$ cat src/rtl/bus_generator_arbiter_pkg.sv
`default_nettype none
// ============================================================================
// Module      : bus_pkg
// Description : Shared types and helpers for the bus generator/arbiter.
//               Packet destination ID width, broadcast ID, FSM state type,
//               and id_of() which extracts the destination byte from a packet.
// Revision    : 1.0 - initial release
// ============================================================================
package bus_pkg;

    localparam int              ID_W         = 8;
    localparam logic [ID_W-1:0] BROADCAST_ID = 8'hFF;

    // Widest packet id_of() accepts; callers zero-extend into this width.
    localparam int              PKT_MAX_W    = 256;

    typedef enum logic [1:0] {
        IDLE = 2'd0,
        POP  = 2'd1,
        PUSH = 2'd2
    } state_t;

    // Destination ID is the top byte of the packet; msb is packet width - 1.
    function automatic logic [ID_W-1:0] id_of(input logic [PKT_MAX_W-1:0] pkt,
                                               input logic [7:0]           msb);
        return ID_W'(pkt >> (msb - 8'd7));
    endfunction

endpackage
`default_nettype wire

$ cat src/rtl/bus_generator_arbiter_if.sv
`default_nettype none
// ============================================================================
// Module      : bus_generator_arbiter_if
// Description : Bundle of per-driver FIFO signals shared by the arbiter.
//               pndng  - driver FIFO non-empty
//               D_pop  - driver FIFO head packet
//               pop    - consume head packet of driver i
//               push   - write D_push into receive FIFO of driver i
//               D_push - bus data, identical on every lane
//               master : arbiter side, slave : FIFO side.
// Revision    : 1.0 - initial release
// ============================================================================
interface bus_generator_arbiter_if #(
    parameter int BITS    = 1,
    parameter int DRVRS   = 4,
    parameter int PCKG_SZ = 16
);
    logic [BITS-1:0][DRVRS-1:0]              pndng;
    logic [BITS-1:0][DRVRS-1:0][PCKG_SZ-1:0] D_pop;
    logic [BITS-1:0][DRVRS-1:0]              pop;
    logic [BITS-1:0][DRVRS-1:0]              push;
    logic [BITS-1:0][DRVRS-1:0][PCKG_SZ-1:0] D_push;

    modport master (
        input  pndng, D_pop,
        output pop, push, D_push
    );

    modport slave (
        output pndng, D_pop,
        input  pop, push, D_push
    );
endinterface
`default_nettype wire

$ cat src/rtl/bus_generator_arbiter_rr_arbiter.sv
`default_nettype none
// ============================================================================
// Module      : rr_arbiter
// Description : Combinational round-robin arbiter. Grants the lowest-index
//               requester at or after ptr, wrapping modulo DRVRS.
//               req   - request vector
//               ptr   - index with highest priority this round
//               grant - one-hot grant
//               valid - any request present
// Revision    : 1.0 - initial release
// ============================================================================
module rr_arbiter #(
    parameter int DRVRS = 4,
    localparam int PTR_W = $clog2(DRVRS)
) (
    input  logic [DRVRS-1:0] req,
    input  logic [PTR_W-1:0] ptr,
    output logic [DRVRS-1:0] grant,
    output logic             valid
);

    // One extra bit so ptr + k never overflows before the modulo fold.
    logic [PTR_W:0] idx;

    always_comb begin
        grant = '0;
        valid = 1'b0;
        idx   = '0;
        for (int k = 0; k < DRVRS; k++) begin
            idx = {1'b0, ptr} + (PTR_W+1)'(k);
            if (idx >= (PTR_W+1)'(DRVRS)) begin
                idx = idx - (PTR_W+1)'(DRVRS);
            end
            if (!valid && req[idx[PTR_W-1:0]]) begin
                grant[idx[PTR_W-1:0]] = 1'b1;
                valid                 = 1'b1;
            end
        end
    end

endmodule
`default_nettype wire

$ cat src/rtl/bus_generator_arbiter.sv
`default_nettype none
// ============================================================================
// Module      : bus_generator_arbiter
// Description : Shared-bus generator with round-robin arbitration. Pops the
//               head packet of one pending driver, then pushes it to the
//               driver named by its destination ID, or to every driver but
//               the source for the broadcast ID. One packet per 3 cycles.
//               clk   - rising-edge clock
//               reset - asynchronous active-low reset
//               bus   - per-driver FIFO signals (master modport)
// Revision    : 1.0 - initial release
// ============================================================================
module bus_generator_arbiter
    import bus_pkg::*;
#(
    parameter int              BITS      = 1,
    parameter int              DRVRS     = 4,
    parameter int              PCKG_SZ   = 16,
    parameter logic [ID_W-1:0] BROADCAST = BROADCAST_ID
) (
    input  logic                    clk,
    input  logic                    reset,
    bus_generator_arbiter_if.master bus
);

    localparam int              PTR_W  = $clog2(DRVRS);
    localparam logic [7:0]      ID_MSB = 8'(PCKG_SZ - 1);

    state_t               state_q, state_d;
    logic [PTR_W-1:0]     ptr_q,   ptr_d;
    logic [PTR_W-1:0]     src_q,   src_d;
    logic [PCKG_SZ-1:0]   bus_q,   bus_d;
    logic [DRVRS-1:0]     pop_q,   pop_d;
    logic [DRVRS-1:0]     push_q,  push_d;
    logic [PCKG_SZ-1:0]   dpush_q, dpush_d;

    logic [DRVRS-1:0]     w_grant;
    logic                 w_valid;
    logic [PTR_W-1:0]     w_grant_idx;
    logic [PCKG_SZ-1:0]   w_grant_data;
    logic [PTR_W-1:0]     w_next_ptr;
    logic [ID_W-1:0]      w_id;
    logic [DRVRS-1:0]     w_push_dec;

    rr_arbiter #(
        .DRVRS (DRVRS)
    ) u_rr_arbiter (
        .req   (bus.pndng[0]),
        .ptr   (ptr_q),
        .grant (w_grant),
        .valid (w_valid)
    );

    // Grant is one-hot, so OR-reduction yields the index and the packet.
    always_comb begin
        w_grant_idx  = '0;
        w_grant_data = '0;
        for (int i = 0; i < DRVRS; i++) begin
            if (w_grant[i]) begin
                w_grant_idx  = w_grant_idx  | PTR_W'(i);
                w_grant_data = w_grant_data | bus.D_pop[0][i];
            end
        end
    end

    assign w_next_ptr = (w_grant_idx == PTR_W'(DRVRS - 1)) ? '0 : w_grant_idx + 1'b1;

    // Destination decode; IDs at or above DRVRS match no lane and are dropped.
    assign w_id = id_of(PKT_MAX_W'(bus_q), ID_MSB);

    always_comb begin
        w_push_dec = '0;
        for (int j = 0; j < DRVRS; j++) begin
            if (w_id == BROADCAST) begin
                w_push_dec[j] = (src_q != PTR_W'(j));
            end else begin
                w_push_dec[j] = (w_id == ID_W'(j));
            end
        end
    end

    always_comb begin
        state_d = state_q;
        ptr_d   = ptr_q;
        src_d   = src_q;
        bus_d   = bus_q;
        pop_d   = '0;
        push_d  = '0;
        dpush_d = dpush_q;
        case (state_q)
            IDLE: begin
                if (w_valid) begin
                    pop_d   = w_grant;
                    bus_d   = w_grant_data;
                    src_d   = w_grant_idx;
                    ptr_d   = w_next_ptr;
                    state_d = POP;
                end
            end
            POP: begin
                dpush_d = bus_q;
                push_d  = w_push_dec;
                state_d = PUSH;
            end
            PUSH: begin
                // Turnaround: source FIFO updates pndng before next arbitration.
                state_d = IDLE;
            end
            default: begin
                state_d = IDLE;
            end
        endcase
    end

    always_ff @(posedge clk or negedge reset) begin
        if (!reset) begin
            state_q <= IDLE;
            ptr_q   <= '0;
            src_q   <= '0;
            bus_q   <= '0;
            pop_q   <= '0;
            push_q  <= '0;
            dpush_q <= '0;
        end else begin
            state_q <= state_d;
            ptr_q   <= ptr_d;
            src_q   <= src_d;
            bus_q   <= bus_d;
            pop_q   <= pop_d;
            push_q  <= push_d;
            dpush_q <= dpush_d;
        end
    end

    generate
        for (genvar b = 0; b < BITS; b++) begin : g_lane
            assign bus.pop[b]  = pop_q;
            assign bus.push[b] = push_q;
            for (genvar i = 0; i < DRVRS; i++) begin : g_drv
                assign bus.D_push[b][i] = dpush_q;
            end
        end
    endgenerate

endmodule
`default_nettype wire

$ cat src/flat_wrapper.sv
// flat-port wrapper written by rule: the top's interface ports become plain ports
module bus_generator_arbiter_flat import bus_pkg::*;
#(
    parameter int              BITS      = 1,
    parameter int              DRVRS     = 4,
    parameter int              PCKG_SZ   = 16,
    parameter logic [ID_W-1:0] BROADCAST = BROADCAST_ID
)
  (clk, reset, bus_pndng, bus_D_pop, bus_pop, bus_push, bus_D_push);
  bus_generator_arbiter_if #(.BITS(BITS), .DRVRS(DRVRS), .PCKG_SZ(PCKG_SZ)) bus_i ();
  input  logic clk;
  input  logic reset;
  input wire logic [$bits(bus_i.pndng)-1:0] bus_pndng;
  input wire logic [$bits(bus_i.D_pop)-1:0] bus_D_pop;
  output wire logic [$bits(bus_i.pop)-1:0] bus_pop;
  output wire logic [$bits(bus_i.push)-1:0] bus_push;
  output wire logic [$bits(bus_i.D_push)-1:0] bus_D_push;
  assign bus_i.pndng = bus_pndng;
  assign bus_i.D_pop = bus_D_pop;
  assign bus_pop = bus_i.pop;
  assign bus_push = bus_i.push;
  assign bus_D_push = bus_i.D_push;
  bus_generator_arbiter #(.BITS(BITS), .DRVRS(DRVRS), .PCKG_SZ(PCKG_SZ), .BROADCAST(BROADCAST)) u_core (.clk(clk), .reset(reset), .bus(bus_i));
endmodule
$ cat config.mk
export PLATFORM = ihp-sg13g2
export DESIGN_NAME = bus_generator_arbiter_flat
export DESIGN_NICKNAME = d
export VERILOG_FILES = /design/src/rtl/bus_generator_arbiter_pkg.sv /design/src/rtl/bus_generator_arbiter_if.sv /design/src/rtl/bus_generator_arbiter_rr_arbiter.sv /design/src/rtl/bus_generator_arbiter.sv /design/src/flat_wrapper.sv
export SDC_FILE = /design/constraint.sdc
export NUM_CORES = 1
export LEC_CHECK = 0
export BUFFER_PORTS_ARGS = -buffer_cell sg13g2_buf_1
export CELL_PAD_IN_SITES_DETAIL_PLACEMENT = 2
export CELL_PAD_IN_SITES_GLOBAL_PLACEMENT = 2
export CORE_UTILIZATION = 25
export CTS_BUF_LIST = sg13g2_buf_4
export CTS_CLUSTER_SIZE = 5
export DETAILED_ROUTE_END_ITERATION = 16
export GPL_TIMING_DRIVEN = 0
export PLACE_DENSITY_LB_ADDON = 0.12
export REMOVE_ABC_BUFFERS = 1
export SLEW_MARGIN = 20
export SYNTH_ARGS = -nofsm -noshare
export SYNTH_HDL_FRONTEND = slang
export SYNTH_SLANG_ARGS = --single-unit
$ cat constraint.sdc
create_clock -name clk -period 1.1 [get_ports clk]
set_clock_uncertainty 0.2 [all_clocks]
set_input_delay 0.33 -clock clk [delete_from_list [all_inputs] [get_ports clk]]
set_output_delay 0.33 -clock clk [all_outputs]
set_load 0.05 [all_outputs]
# Yosys cells after proc, flatten, opt, wreduce, memory -nomap -nowiden
# Index checks and enable logic that the tools add are counted.
[totals] inputBits=70 wordCells=102 reg_bits=46
[classes] add_sub_neg=8 mux=45 bitwise_logic=6 n_reduce_logical=14 n_eq_ne=10 magnitude_cmp=12
[ops] cell="16-bit two-way mux" n=4
[ops] cell="16-bit OR" n=3
[ops] cell="4-bit two-way mux" n=7
[ops] cell="1-bit two-way mux" n=17
[ops] cell="8-bit by 2-bit == test with 1-bit output, second input constant" n=2
[ops] cell="2-bit two-way mux" n=8
[ops] cell="2-bit by 3-bit < comparator with 1-bit output, second input constant" n=4
[ops] cell="4-bit OR" n=3
[ops] cell="3-bit greater-or-equal comparator, second input constant" n=3
[ops] cell="1-bit binary-select mux with 2-bit select" n=4
[ops] cell="1-bit demux with 2-bit select" n=4
[ops] cell="8-bit by 1-bit == test with 1-bit output, second input constant" n=1
[ops] cell="8-bit == test, second input constant" n=1
[ops] cell="2-bit by 1-bit greater-or-equal comparator with 1-bit output, second input constant" n=4
[ops] cell="8-bit logical NOT" n=1
[ops] cell="2-bit by 1-bit subtractor with 2-bit output, second input constant" n=4
[ops] cell="1-bit logical AND" n=7
[ops] cell="2-bit by 2-bit adder with 3-bit output, second input constant" n=2
[ops] cell="2-bit inequality test, second input constant" n=3
[ops] cell="2-bit one-hot mux with 2 select lines" n=1
[ops] cell="2-bit by 1-bit adder with 3-bit output, second input constant" n=1
[ops] cell="2-bit by 3-bit greater-or-equal comparator with 1-bit output, second input constant" n=1
[ops] cell="1-bit logical NOT" n=3
[ops] cell="2-bit by 1-bit adder with 2-bit output, second input constant" n=1
[ops] cell="6 further kinds" n=6

# Depth between registers and ports, before layout
# Gate-level depths: netlist of run 1.
[depth] ltp_word=21 ltp_mapped=7

# Hierarchy
# Synthesis of run 1 repeated with hierarchy kept, for this count alone.
[unflattened] hier_cells=253 area_unflattened_um2=4536.6
[by_module_without_submodules] module="bus_generator_arbiter" area_each_um2=4331.6 cells_each=231 n_inst=1 seq_area_each_um2=2253.5
[by_module_without_submodules] module="rr_arbiter" area_each_um2=205.0 cells_each=22 n_inst=1 seq_area_each_um2=0.0

# Worst setup path before layout of run 1
# No wires, ideal clock.
[synth_path] path_type="input to register" start="in bus_pndng[2]" end="reg u_core.bus_q[10]" slack_ps=-169 setup_ps=128 n_path_buf=1 cell_stages=6 arrival_time_ps=941 cell_sequence="a21oi_2 > nor2_2 > nor3_2 > buf_8 > a221oi_1 > a22oi_1"
[synth_between] elab_chain_cells=19
[synth_rtl] item="from (decl)" line="flat_wrapper.sv:13" source="input wire logic [$bits(bus_i.pndng)-1:0] bus_pndng;"
[synth_rtl] item="1-bit binary-select mux with 2-bit select" line="bus_generator_arbiter_rr_arbiter.sv:34" source="if (!valid && req[idx[PTR_W-1:0]]) begin"
[synth_rtl] item="1-bit two-way mux (not written as such)" line="bus_generator_arbiter_rr_arbiter.sv:34"
[synth_rtl] item="1-bit two-way mux" line="bus_generator_arbiter_rr_arbiter.sv:34"
[synth_rtl] item="1-bit logical NOT" line="bus_generator_arbiter_rr_arbiter.sv:34"
[synth_rtl] item="1-bit logical AND" line="bus_generator_arbiter_rr_arbiter.sv:34"
[synth_rtl] item="1-bit two-way mux" line="bus_generator_arbiter_rr_arbiter.sv:34"
[synth_rtl] item="1-bit logical NOT" line="bus_generator_arbiter_rr_arbiter.sv:34"
[synth_rtl] item="1-bit logical AND" line="bus_generator_arbiter_rr_arbiter.sv:34"
[synth_rtl] item="[... 3 more ...]"
[synth_rtl] item="4-bit two-way mux" line="bus_generator_arbiter_rr_arbiter.sv:34"
[synth_rtl] item="16-bit two-way mux" line="bus_generator_arbiter.sv:59" source="if (w_grant[i]) begin"
[synth_rtl] item="16-bit OR" line="bus_generator_arbiter.sv:61" source="w_grant_data = w_grant_data | bus.D_pop[0][i];"
[synth_rtl] item="16-bit two-way mux" line="bus_generator_arbiter.sv:59"
[synth_rtl] item="16-bit OR" line="bus_generator_arbiter.sv:61"
[synth_rtl] item="16-bit two-way mux" line="bus_generator_arbiter.sv:59"
[synth_rtl] item="16-bit OR" line="bus_generator_arbiter.sv:61"
[synth_rtl] item="16-bit two-way mux" line="bus_generator_arbiter.sv:59"
[synth_rtl] item="to (signal assigned)" line="bus_generator_arbiter.sv:128" source="bus_q <= bus_d;"
[synth_rtl] item="to (decl)" line="bus_generator_arbiter.sv:32" source="logic [PCKG_SZ-1:0] bus_q, bus_d;"
# Several ways; a longest one is shown, not always the timed one. The select of a mux whose other input is x is not followed.
# A chain may end at the register's enable or synchronous reset.

# Worst setup path after layout of run 1
[layout_path] start="reg u_core.ptr_q[1]" end="reg u_core.bus_q[11]"
[layout_between] elab_chain_cells=21
[layout_rtl] item="from (decl)" line="bus_generator_arbiter.sv:30" source="logic [PTR_W-1:0] ptr_q, ptr_d;"
[layout_rtl] item="from (signal assigned)" line="bus_generator_arbiter.sv:126" source="ptr_q <= ptr_d;"
[layout_rtl] item="parallel branches: the longest is 21 deep, another holds 2-bit by 1-bit adder with 3-bit output"
# Several ways; the timed one is not identified. The select of a mux whose other input is x is not followed.

==> results of run 1 <==
-- worst min-delay path by stage --
stage                     from                 to  slack [ns]  cells after the start
2_1_floorplan  u_core.bus_q[0]    u_core.bus_q[0]        0.08                      2
3_3_place_gp   u_core.bus_q[3]  u_core.dpush_q[3]        0.09                      2
3_5_place_dp   u_core.bus_q[4]  u_core.dpush_q[4]         0.1                      2
4_1_cts           bus_D_pop[4]    u_core.bus_q[4]        0.09                      3
5_1_grt           bus_D_pop[1]    u_core.bus_q[1]        0.09                      3
6_report          bus_D_pop[4]    u_core.bus_q[4]        0.11                      3
-- power groups by stage --
stage | sequential, uW | clock (uW) | combinational (uW)
after CTS | 3880 | 704 | 7330
after detailed placement | 3720 | 0 | 4270
after global placement | 3690 | 0 | 4090
final | 3900 | 675 | 8710
after global routing | 3970 | 760 | 9150
after floorplan | 5560 | 0 | 1020
-- cell usage after synthesis (all sizes together) --
| master | count |
|---|---|
| nand3 | 2 |
| nor2 | 9 |
| nand2 | 19 |
| buf | 61 |
| nor2b | 3 |
| nor4 | 1 |
| or4 | 1 |
| nand3b | 1 |
| a221oi | 16 |
| a21o | 1 |
| nand4 | 2 |
| o21ai | 26 |
| inv | 23 |
| a22oi | 33 |
| or2 | 1 |
| nor3 | 4 |
| a21oi | 9 |
| nand2b | 5 |
| and2 | 3 |
| dfrbpq | 46 |
-- flip-flops by register name, summed over array words and instances (netlist names) --
signal and flops:
u_core.bus_q 16, u_core.dpush_q 16, u_core.bus.pop 4, u_core.bus.push 4
u_core.ptr_q 2, u_core.src_q 2, u_core.state_q 2
-- area by class of cell --
class / instances / area share
sequential: 46 / 0.2835
clock inverter: 2 / 0.001348
multi-input combinational: 136 / 0.1790
inverter: 23 / 0.01550
timing repair buffer: 231 / 0.5045
clock buffer: 9 / 0.01617
-- stage by stage --
step | util | hold slack [ns] | cells | area (sq um)
finish | 0.4850 | 0.1051 | 447 | 8078
global route | 0.4850 | 0.08707 | 447 | 8078
CTS | 0.4301 | 0.09250 | 432 | 7163
detailed placement | 0.3012 | 0.09552 | 379 | 5017
global placement | 0.2868 | 0.08965 | 346 | 4777
floorplan | - | 0.08054 | 205 | 3754
-- critical path, delay by kind of cell (launching register included) --
kind,cells,cell delay [ns]
DFF,1,0.23
and+or+nand+nor,2,0.17
buffers and inverters,2,0.18
AOI/OAI and AO/OA,3,0.34
-- metal layers --
layer | routed length (um) | vias to the layer above | track usage
Metal1 | - | 1302 | -
Metal2 | 9451 | 1157 | 0.1959
Metal3 | 6177 | 11 | 0.1094
Metal4 | 127 | 0 | 0
Metal5 | 0 | - | 0
-- what timing repair did --
action	in CTS	in global routing
gates resized for setup	290	66
pin swaps	21	22
setup endpoints to repair	127	114
cloned	0	0
setup buffers	46	21
-- cell families after synthesis --
family / Yosys count
buffers and inverters: 84
DFF: 46
and+or+nand+nor: 51
AOI/OAI and AO/OA: 85
==> flow_summary.yaml, run 1 <==
status:
  status: "finished, violations left"
  violations: "setup timing"
synth:
  synth_compound_area_frac: 0.2191
  synth_top_area_share: 0.5332
  netlist_instances: 266
  synth-seq-cells: 46
  synthSimpleGateAreaFrac: 0.1060
  syn_area_per_cell_sq_um: 15.89
  synthXorXnorAreaFrac: 0
  synth_area_sq_um: 4228
  synth_top_area_cell: "dfrbpq_1"
  yosysWarnings: 1
  synth_mux_area_frac: 0
  synthTopCellsByArea: "dfrbpq_1 53%, buf_1 8.9%, a22oi_1 8.5%"
  ys_types: 26
  synth_comb_area_leader: "compound AO/OA/AOI/OAI gates"
  yosysSeqAreaShare: 0.5332
clocking:
  root_buffer: "buf_4"
  path_clk_slew_ns: 0.05
  clock_sinks: 46
  cts_tree: "built"
  numCtsBuffers: 9
  postCtsHoldBufs: 0
  clk_latency_ns: 0.23
  htreeDepth: 3
  clockBufferDepth: 2
placement:
  portBuffers: 141
  dp_slack_ns: -0.7175
  hpwl_mm: 10.84
  gp_congestion: 0.5550
timing:
  relSlewSlack: 0.9106
  setup-tns-final_ns: -4.630
  drv_fanout: 0
  drv_slew: 0
  worst_slack_ns: -0.1455
  tightest_slew_ns: 0.2242
  period_minus_slack_ns: 1.246
  fmax_ghz: 0.8029
  rsz0062_at_grt: "true"
  period_share: 1.132
  final-hold-violation-count: 0
  finalSetupViolations: 87
global_route:
  grt_max_degree: 9
  track_usage: 0.07394
  grt_pass1_vias: 2706
  antenna_found_initial: 0
  grt_overflow_total: 0
  grt_pass1_wl_mm: 21.51
worst_setup_path:
  slowest_stage: "dfrbpq_2"
  slowest_delay_ns: 0.23
  cp_data_required_time_ns: 1.00
  worstPathArrival_ns: 1.15
  crit_path_end_kind: "register"
  worstSetupPathType: "reg -> reg"
  regToRegSetupSlack_ns: -0.15
  endpoint: "u_core.bus_q[11]"
  regToRegEndpoint: "u_core.bus_q[11]"
  r2r_cells: 7
  startpoint_type: "register"
  crit_fanout: 8
  cp-startpoint: "u_core.ptr_q[1]"
  worstPathCellList: "nand2b_1, a21oi_2, nor2_2, buf_4, buf_8, a221oi_1, a22oi_1"
  timing.rr.start: "u_core.ptr_q[1]"
power:
  switching_share: 0.3677
  p_sw_uw: 4886
  p_clk_frac: 0.051
  p_int_uw: 8403
  combPwrFrac: 0.656
  p_leak_uw: 0.6286
  cellPowerDensity_nw_per_um2: 1645
  peakVddDrop_uv: 15700
  power_frac_seq: 0.294
  total_power_uw: 13290
job:
  max_cap_viol_count: 0
route:
  dr_total_vias: 2470
  drtAntennaViolNets: 0
  drc: 0
  dr.pass1.iters: 4
  routed_via_density: 5.526
  drtIter0Drc: 126
  wirelength_mm: 15.76
  routedWlPerCell_um: 35.25
finish:
  area_growth_pct: 91.07
  final_cell_mix: "95 x buf_1, 68 x buf_8, 33 x a22oi_1"
  antenna_cells: 0
  layout_commonest_cell: "buf_1"
  filler_cell_count: 1028
  multi_input_area_sq_um: 1446
  fin_nets: 517
  regArea_sq_um: 2290
  final_layout_size_suffix_gt1_frac: 0.4094
min_path:
  min_path_type: "in -> reg"
die:
  die_area_sq_um: 27240
  initial_core_util: 0.2538
  die_x_um: 165.0
  fp-row-count: 34
  core_area_sq_um: 16660
  tapCellCount: 0
  pin_count: 142
  fp.dieH_um: 165.0
No activity file was read; power rests on OpenSTA's default activity.
==> run 2: changes to the inputs <==
--- a/config.mk
+++ b/config.mk
@@ -6,6 +6,7 @@
 export NUM_CORES = 1
 export LEC_CHECK = 0
 export BUFFER_PORTS_ARGS = -buffer_cell sg13g2_buf_1
+export CAP_MARGIN = 10
 export CELL_PAD_IN_SITES_DETAIL_PLACEMENT = 2
 export CELL_PAD_IN_SITES_GLOBAL_PLACEMENT = 2
 export CORE_UTILIZATION = 25
@@ -15,6 +16,7 @@
 export GPL_TIMING_DRIVEN = 0
 export PLACE_DENSITY_LB_ADDON = 0.12
 export REMOVE_ABC_BUFFERS = 1
+export SKIP_LAST_GASP = 1
 export SLEW_MARGIN = 20
 export SYNTH_ARGS = -nofsm -noshare
 export SYNTH_HDL_FRONTEND = slang
==> flow_summary.yaml, run 2 (synthesized netlist as in run 1, its figures left out) <==
die:
  die_x_um: 165.0
  tapCellCount: 0
  core_area_sq_um: 16660
  pin_count: 142
  initial_core_util: 0.2538
  fp-row-count: 34
  fp.dieH_um: 165.0
  die_area_sq_um: 27240
power:
  p_int_uw: 8498
  p_sw_uw: 4931
  power_frac_seq: 0.292
  cellPowerDensity_nw_per_um2: 1650
  combPwrFrac: 0.657
  peakVddDrop_uv: 31820
  switching_share: 0.3672
  p_clk_frac: 0.051
  p_leak_uw: 0.6289
finish:
  antenna_cells: 0
  final_core_util: 0.4887
  multi_input_area_sq_um: 1446
  layout_commonest_cell: "buf_1"
  fin_area_sq_um: 8139
  largestRegisters: "u_core.bus_q x16, u_core.dpush_q x16"
  final_layout_size_suffix_gt1_frac: 0.4058
  fin_nets: 516
  regArea_sq_um: 2290
  area_growth_pct: 92.53
  final_cell_mix: "96 x buf_1, 68 x buf_8, 33 x a22oi_1"
  filler_cell_count: 1011
status:
  status: "finished, violations left"
  violations: "setup timing"
timing:
  period_minus_slack_ns: 1.240
  drv_slew: 0
  drv_fanout: 0
  period_share: 1.128
  worst_slack_ns: -0.1403
  tightest_slew_ns: 0.2290
  final-hold-violation-count: 0
  finalSetupViolations: 85
  fmax_ghz: 0.8062
  rsz0062_at_grt: "true"
  relSlewSlack: 0.9087
route:
  dr_total_vias: 2466
  drtAntennaViolNets: 0
  routedWlPerCell_um: 35.62
  routed_via_density: 5.529
  drc: 0
  drtIter0Drc: 140
  wirelength_mm: 15.89
  dr.pass1.iters: 4
clocking:
  cts_tree: "built"
  path_clk_slew_ns: 0.05
  numCtsBuffers: 9
  clock_sinks: 46
  clk_latency_ns: 0.23
  clockBufferDepth: 2
  root_buffer: "buf_4"
  htreeDepth: 3
worst_setup_path:
  regToRegEndpoint: "u_core.bus_q[11]"
  timing.rr.start: "u_core.ptr_q[1]"
  worstPathArrival_ns: 1.14
  cp-startpoint: "u_core.ptr_q[1]"
  worstPathCellList: "nand2b_1, a21oi_2, nor2_2, buf_4, buf_8, a221oi_1, a22oi_1"
  cp.buffers_inverters: 2
  cp_data_required_time_ns: 1.00
  crit_path_end_kind: "register"
  regToRegSetupSlack_ns: -0.14
  slowest_delay_ns: 0.23
  r2r_cells: 7
  slowest_stage: "dfrbpq_2"
  critical-path-top-delay-family: "compound AO/OA/AOI/OAI gates"
  startpoint_type: "register"
  worstSetupPathType: "reg -> reg"
  crit_fanout: 8
min_path:
  min_path_type: "in -> reg"
  min_path_cells: 3
  hold_start: "bus_D_pop[4]"
  hold_end: "u_core.bus_q[4]"
placement:
  hpwl_mm: 10.84
  gp_congestion: 0.5550
  portBuffers: 141
  placed_cell_area_sq_um: 5017
global_route:
  grt_pass1_wl_mm: 21.38
  grt_max_degree: 9
  antenna_found_initial: 0
  grt_overflow_total: 0
  track_usage: 0.07357
  grt_pass1_vias: 2690
job:
  max_cap_viol_count: 0
==> run 2: changes by cell type in the layout (fill, tap and decap cells not counted), sizes merged <==
cell  delta
buf      -1
==> run 2: through the flow <==
| step | setup WS [ns] | setup TNS [ns] | power [uW] | std cells | hold slack, ns |
|---|---|---|---|---|---|
| after floorplan | -0.4061 | -19.92 | 6586 | 205 | 0.08054 |
| after global placement | -1.162 | -73.84 | 7781 | 346 | 0.08965 |
| after detailed placement | -0.7175 | -25.16 | 7989 | 379 | 0.09552 |
| after CTS | -0.1378 | -5.462 | 11830 | 432 | 0.09250 |
| after global routing | -0.2115 | -10.12 | 14010 | 446 | 0.08707 |
| final | -0.1403 | -4.820 | 13430 | 446 | 0.1033 |
==> run 2: worst max path at each step <==
stage,end,cells after the start
final,u_core.bus_q[11],7
after global routing,u_core.bus_q[11],6
after CTS,u_core.bus_q[6],6
after detailed placement,u_core.bus_q[6],8
after global placement,u_core.bus_q[15],6
after floorplan,u_core.ptr_q[0],4
==> run 2: timing repair <==
| item | CTS | global route |
|---|---|---|
| setup buffers | 46 | 20 |
| pin swaps | 21 | 22 |
| gates resized for setup | 284 | 69 |
| endpoints found under the setup margin | 127 | 114 |
| hold buffers | 0 | 0 |
==> run 2: area by class of cell <==
class	count	area share
clock buffers	9	0.01605
inverters	23	0.01538
flip-flops and latches	46	0.2813
multi-input cells	136	0.1777
repair buffers	230	0.5082
clock inverters	2	0.001337
==> run 2: worst reg2reg max path, delay by kind of cell (launching register included) <==
| kind | cells | stage delay, ns |
|---|---|---|
| flip-flops | 1 | 0.23 |
| AO/OA/AOI/OAI | 3 | 0.34 |
| AND/OR/NAND/NOR | 2 | 0.17 |
| buffers and inverters | 2 | 0.18 |
==> run 2: per-layer routing <==
layer | vias to the layer above | track usage | wire [um]
Metal5 | - | 0 | 0
Metal4 | 0 | 0 | 88
Metal3 | 19 | 0.1092 | 6269
Metal2 | 1148 | 0.1944 | 9528
Metal1 | 1299 | - | -
==> run 2: power by group through the flow <==
stage                     combinational, uW  clock [uW]  sequential (uW)
after global placement                 4090           0             3690
after floorplan                        1020           0             5560
after CTS                              7250         704             3870
after detailed placement               4270           0             3720
after global routing                   9260         762             3990
final                                  8830         683             3920
==> run 3: changes to the inputs <==
--- a/config.mk
+++ b/config.mk
@@ -9,6 +9,7 @@
 export CAP_MARGIN = 10
 export CELL_PAD_IN_SITES_DETAIL_PLACEMENT = 2
 export CELL_PAD_IN_SITES_GLOBAL_PLACEMENT = 2
+export CORE_ASPECT_RATIO = 0.9
 export CORE_UTILIZATION = 25
 export CTS_BUF_LIST = sg13g2_buf_4
 export CTS_CLUSTER_SIZE = 5
==> flow_summary.yaml, run 3 (synthesized netlist as in run 1, its figures left out) <==
status:
  status: "finished, violations left"
  violations: "setup timing"
die:
  pin_count: 142
  die_area_sq_um: 27250
  initial_core_util: 0.2555
  core_area_sq_um: 16550
  fp.dieH_um: 158.4
  tapCellCount: 0
  fp-row-count: 32
  die_x_um: 172.1
job:
  max_cap_viol_count: 0
timing:
  drv_slew: 0
  fmax_ghz: 0.7776
  drv_fanout: 0
  period_share: 1.169
  worst_slack_ns: -0.1860
  relSlewSlack: 0.8960
  rsz0062_at_grt: "true"
  period_minus_slack_ns: 1.286
  final-hold-violation-count: 0
  finalSetupViolations: 81
  setup-tns-final_ns: -5.085
  tightest_slew_ns: 0.2609
power:
  p_sw_uw: 4809
  cellPowerDensity_nw_per_um2: 1651
  power_frac_seq: 0.306
  p_leak_uw: 0.6331
  peakVddDrop_uv: 23950
  switching_share: 0.3743
  p_clk_frac: 0.056
  combPwrFrac: 0.638
  p_int_uw: 8038
route:
  drtIter0Drc: 80
  drc: 0
  drtAntennaViolNets: 0
  dr.pass1.iters: 4
  dr_total_vias: 2426
  routed_via_density: 5.539
  wirelength_mm: 15.09
  routedWlPerCell_um: 34.45
clocking:
  cts_tree: "built"
  clockBufferDepth: 2
  clk_latency_ns: 0.24
  root_buffer: "buf_4"
  postCtsHoldBufs: 0
  path_clk_slew_ns: 0.05
  clock_sinks: 46
  numCtsBuffers: 9
  htreeDepth: 3
placement:
  hpwl_mm: 10.69
  dp_slack_ns: -0.8295
  gp_congestion: 0.5747
  portBuffers: 141
  placed_cell_area_sq_um: 5002
finish:
  area_growth_pct: 84.03
  final_layout_size_suffix_gt1_frac: 0.3995
  fin_area_sq_um: 7780
  final_core_util: 0.4702
  fin_nets: 508
  final_cell_mix: "101 x buf_1, 73 x buf_8, 33 x a22oi_1"
  layout_commonest_cell: "buf_1"
  largestRegisters: "u_core.bus_q x16, u_core.dpush_q x16"
  antenna_cells: 0
worst_setup_path:
  cp_data_required_time_ns: 1.00
  crit_path_end_kind: "register"
  crit_path_frequent_cell: "a22oi_1"
  timing.rr.start: "u_core.ptr_q[1]"
  slowest_stage: "dfrbpq_2"
  worstPathCellList: "buf_1, o21ai_1, nand2_2, buf_8, buf_16, a22oi_1, a22oi_1"
  startpoint_type: "register"
  critical-path-top-delay-family: "compound AO/OA/AOI/OAI gates"
  worstSetupPathType: "reg -> reg"
  worstPathArrival_ns: 1.19
  cp.buffers_inverters: 3
  cp-startpoint: "u_core.ptr_q[1]"
  crit_fanout: 8
  slowest_delay_ns: 0.23
global_route:
  grt_pass1_vias: 2804
  grt_overflow_total: 0
  grt_pass1_wl_mm: 21.36
  grt_max_degree: 9
  antenna_found_initial: 0
  track_usage: 0.07264
min_path:
  min_path_type: "in -> reg"
  hold_start: "bus_D_pop[7]"
[run 3: power groups by stage]
stage                     Sequential [uW]  Clock (uW)  Combinational (uW)
after floorplan                      5560           0                1020
after global placement               3690           0                4090
after detailed placement             3720           0                4250
after CTS                            3900         731                7360
after global routing                 4010         809                8610
final                                3930         722                8190
[run 3: final timing paths]
kind                                           to  slack (ns)  cells past startpoint
worst max-delay path             u_core.bus_q[12]       -0.19                      7
worst min-delay path              u_core.bus_q[7]        0.10                      3
worst max register to register   u_core.bus_q[12]       -0.19                      7
worst min register to register    u_core.bus_q[4]        0.11                      2
max in group asynchronous       u_core.state_q[1]        0.14                      3
min in group asynchronous       u_core.dpush_q[0]        0.23                      2
[run 3: cell type report]
type | count | area, sq um
fill | 1026 | 8767
clock inverter | 2 | 10.89
multi-input combinational | 136 | 1450
clock buffer | 9 | 130.6
inverter | 23 | 127.0
timing repair buffer | 222 | 3765
sequential | 46 | 2297
[run 3: tightest hold or removal path, cell delays in order]
cell	delay (ns)
buf_1	0.05
a22oi_1	0.06
a22oi_1	0.05
[run 3: through the flow]
| stage | total power (uW) | std cells | hold WS, ns |
|---|---|---|---|
| finish | 12850 | 438 | 0.1003 |
| global route | 13430 | 438 | 0.07827 |
| CTS | 12000 | 428 | 0.08653 |
| detailed placement | 7965 | 377 | 0.09650 |
| global placement | 7782 | 346 | 0.09207 |
| floorplan | 6586 | 205 | 0.08054 |
[run 3: timing repair]
item,in CTS,in global routing
endpoints found under the hold margin,0,0
gates resized for setup,304,53
gates cloned,0,0
pin swaps,41,16
setup buffers,45,11
setup endpoints to repair,110,112
[run 3: metal layers]
metal	GRT usage	up-vias	wire [um]
Metal5	0	-	0
Metal4	0	0	82
Metal3	0.1154	18	6744
Metal2	0.1825	1134	8260
Metal1	-	1274	-
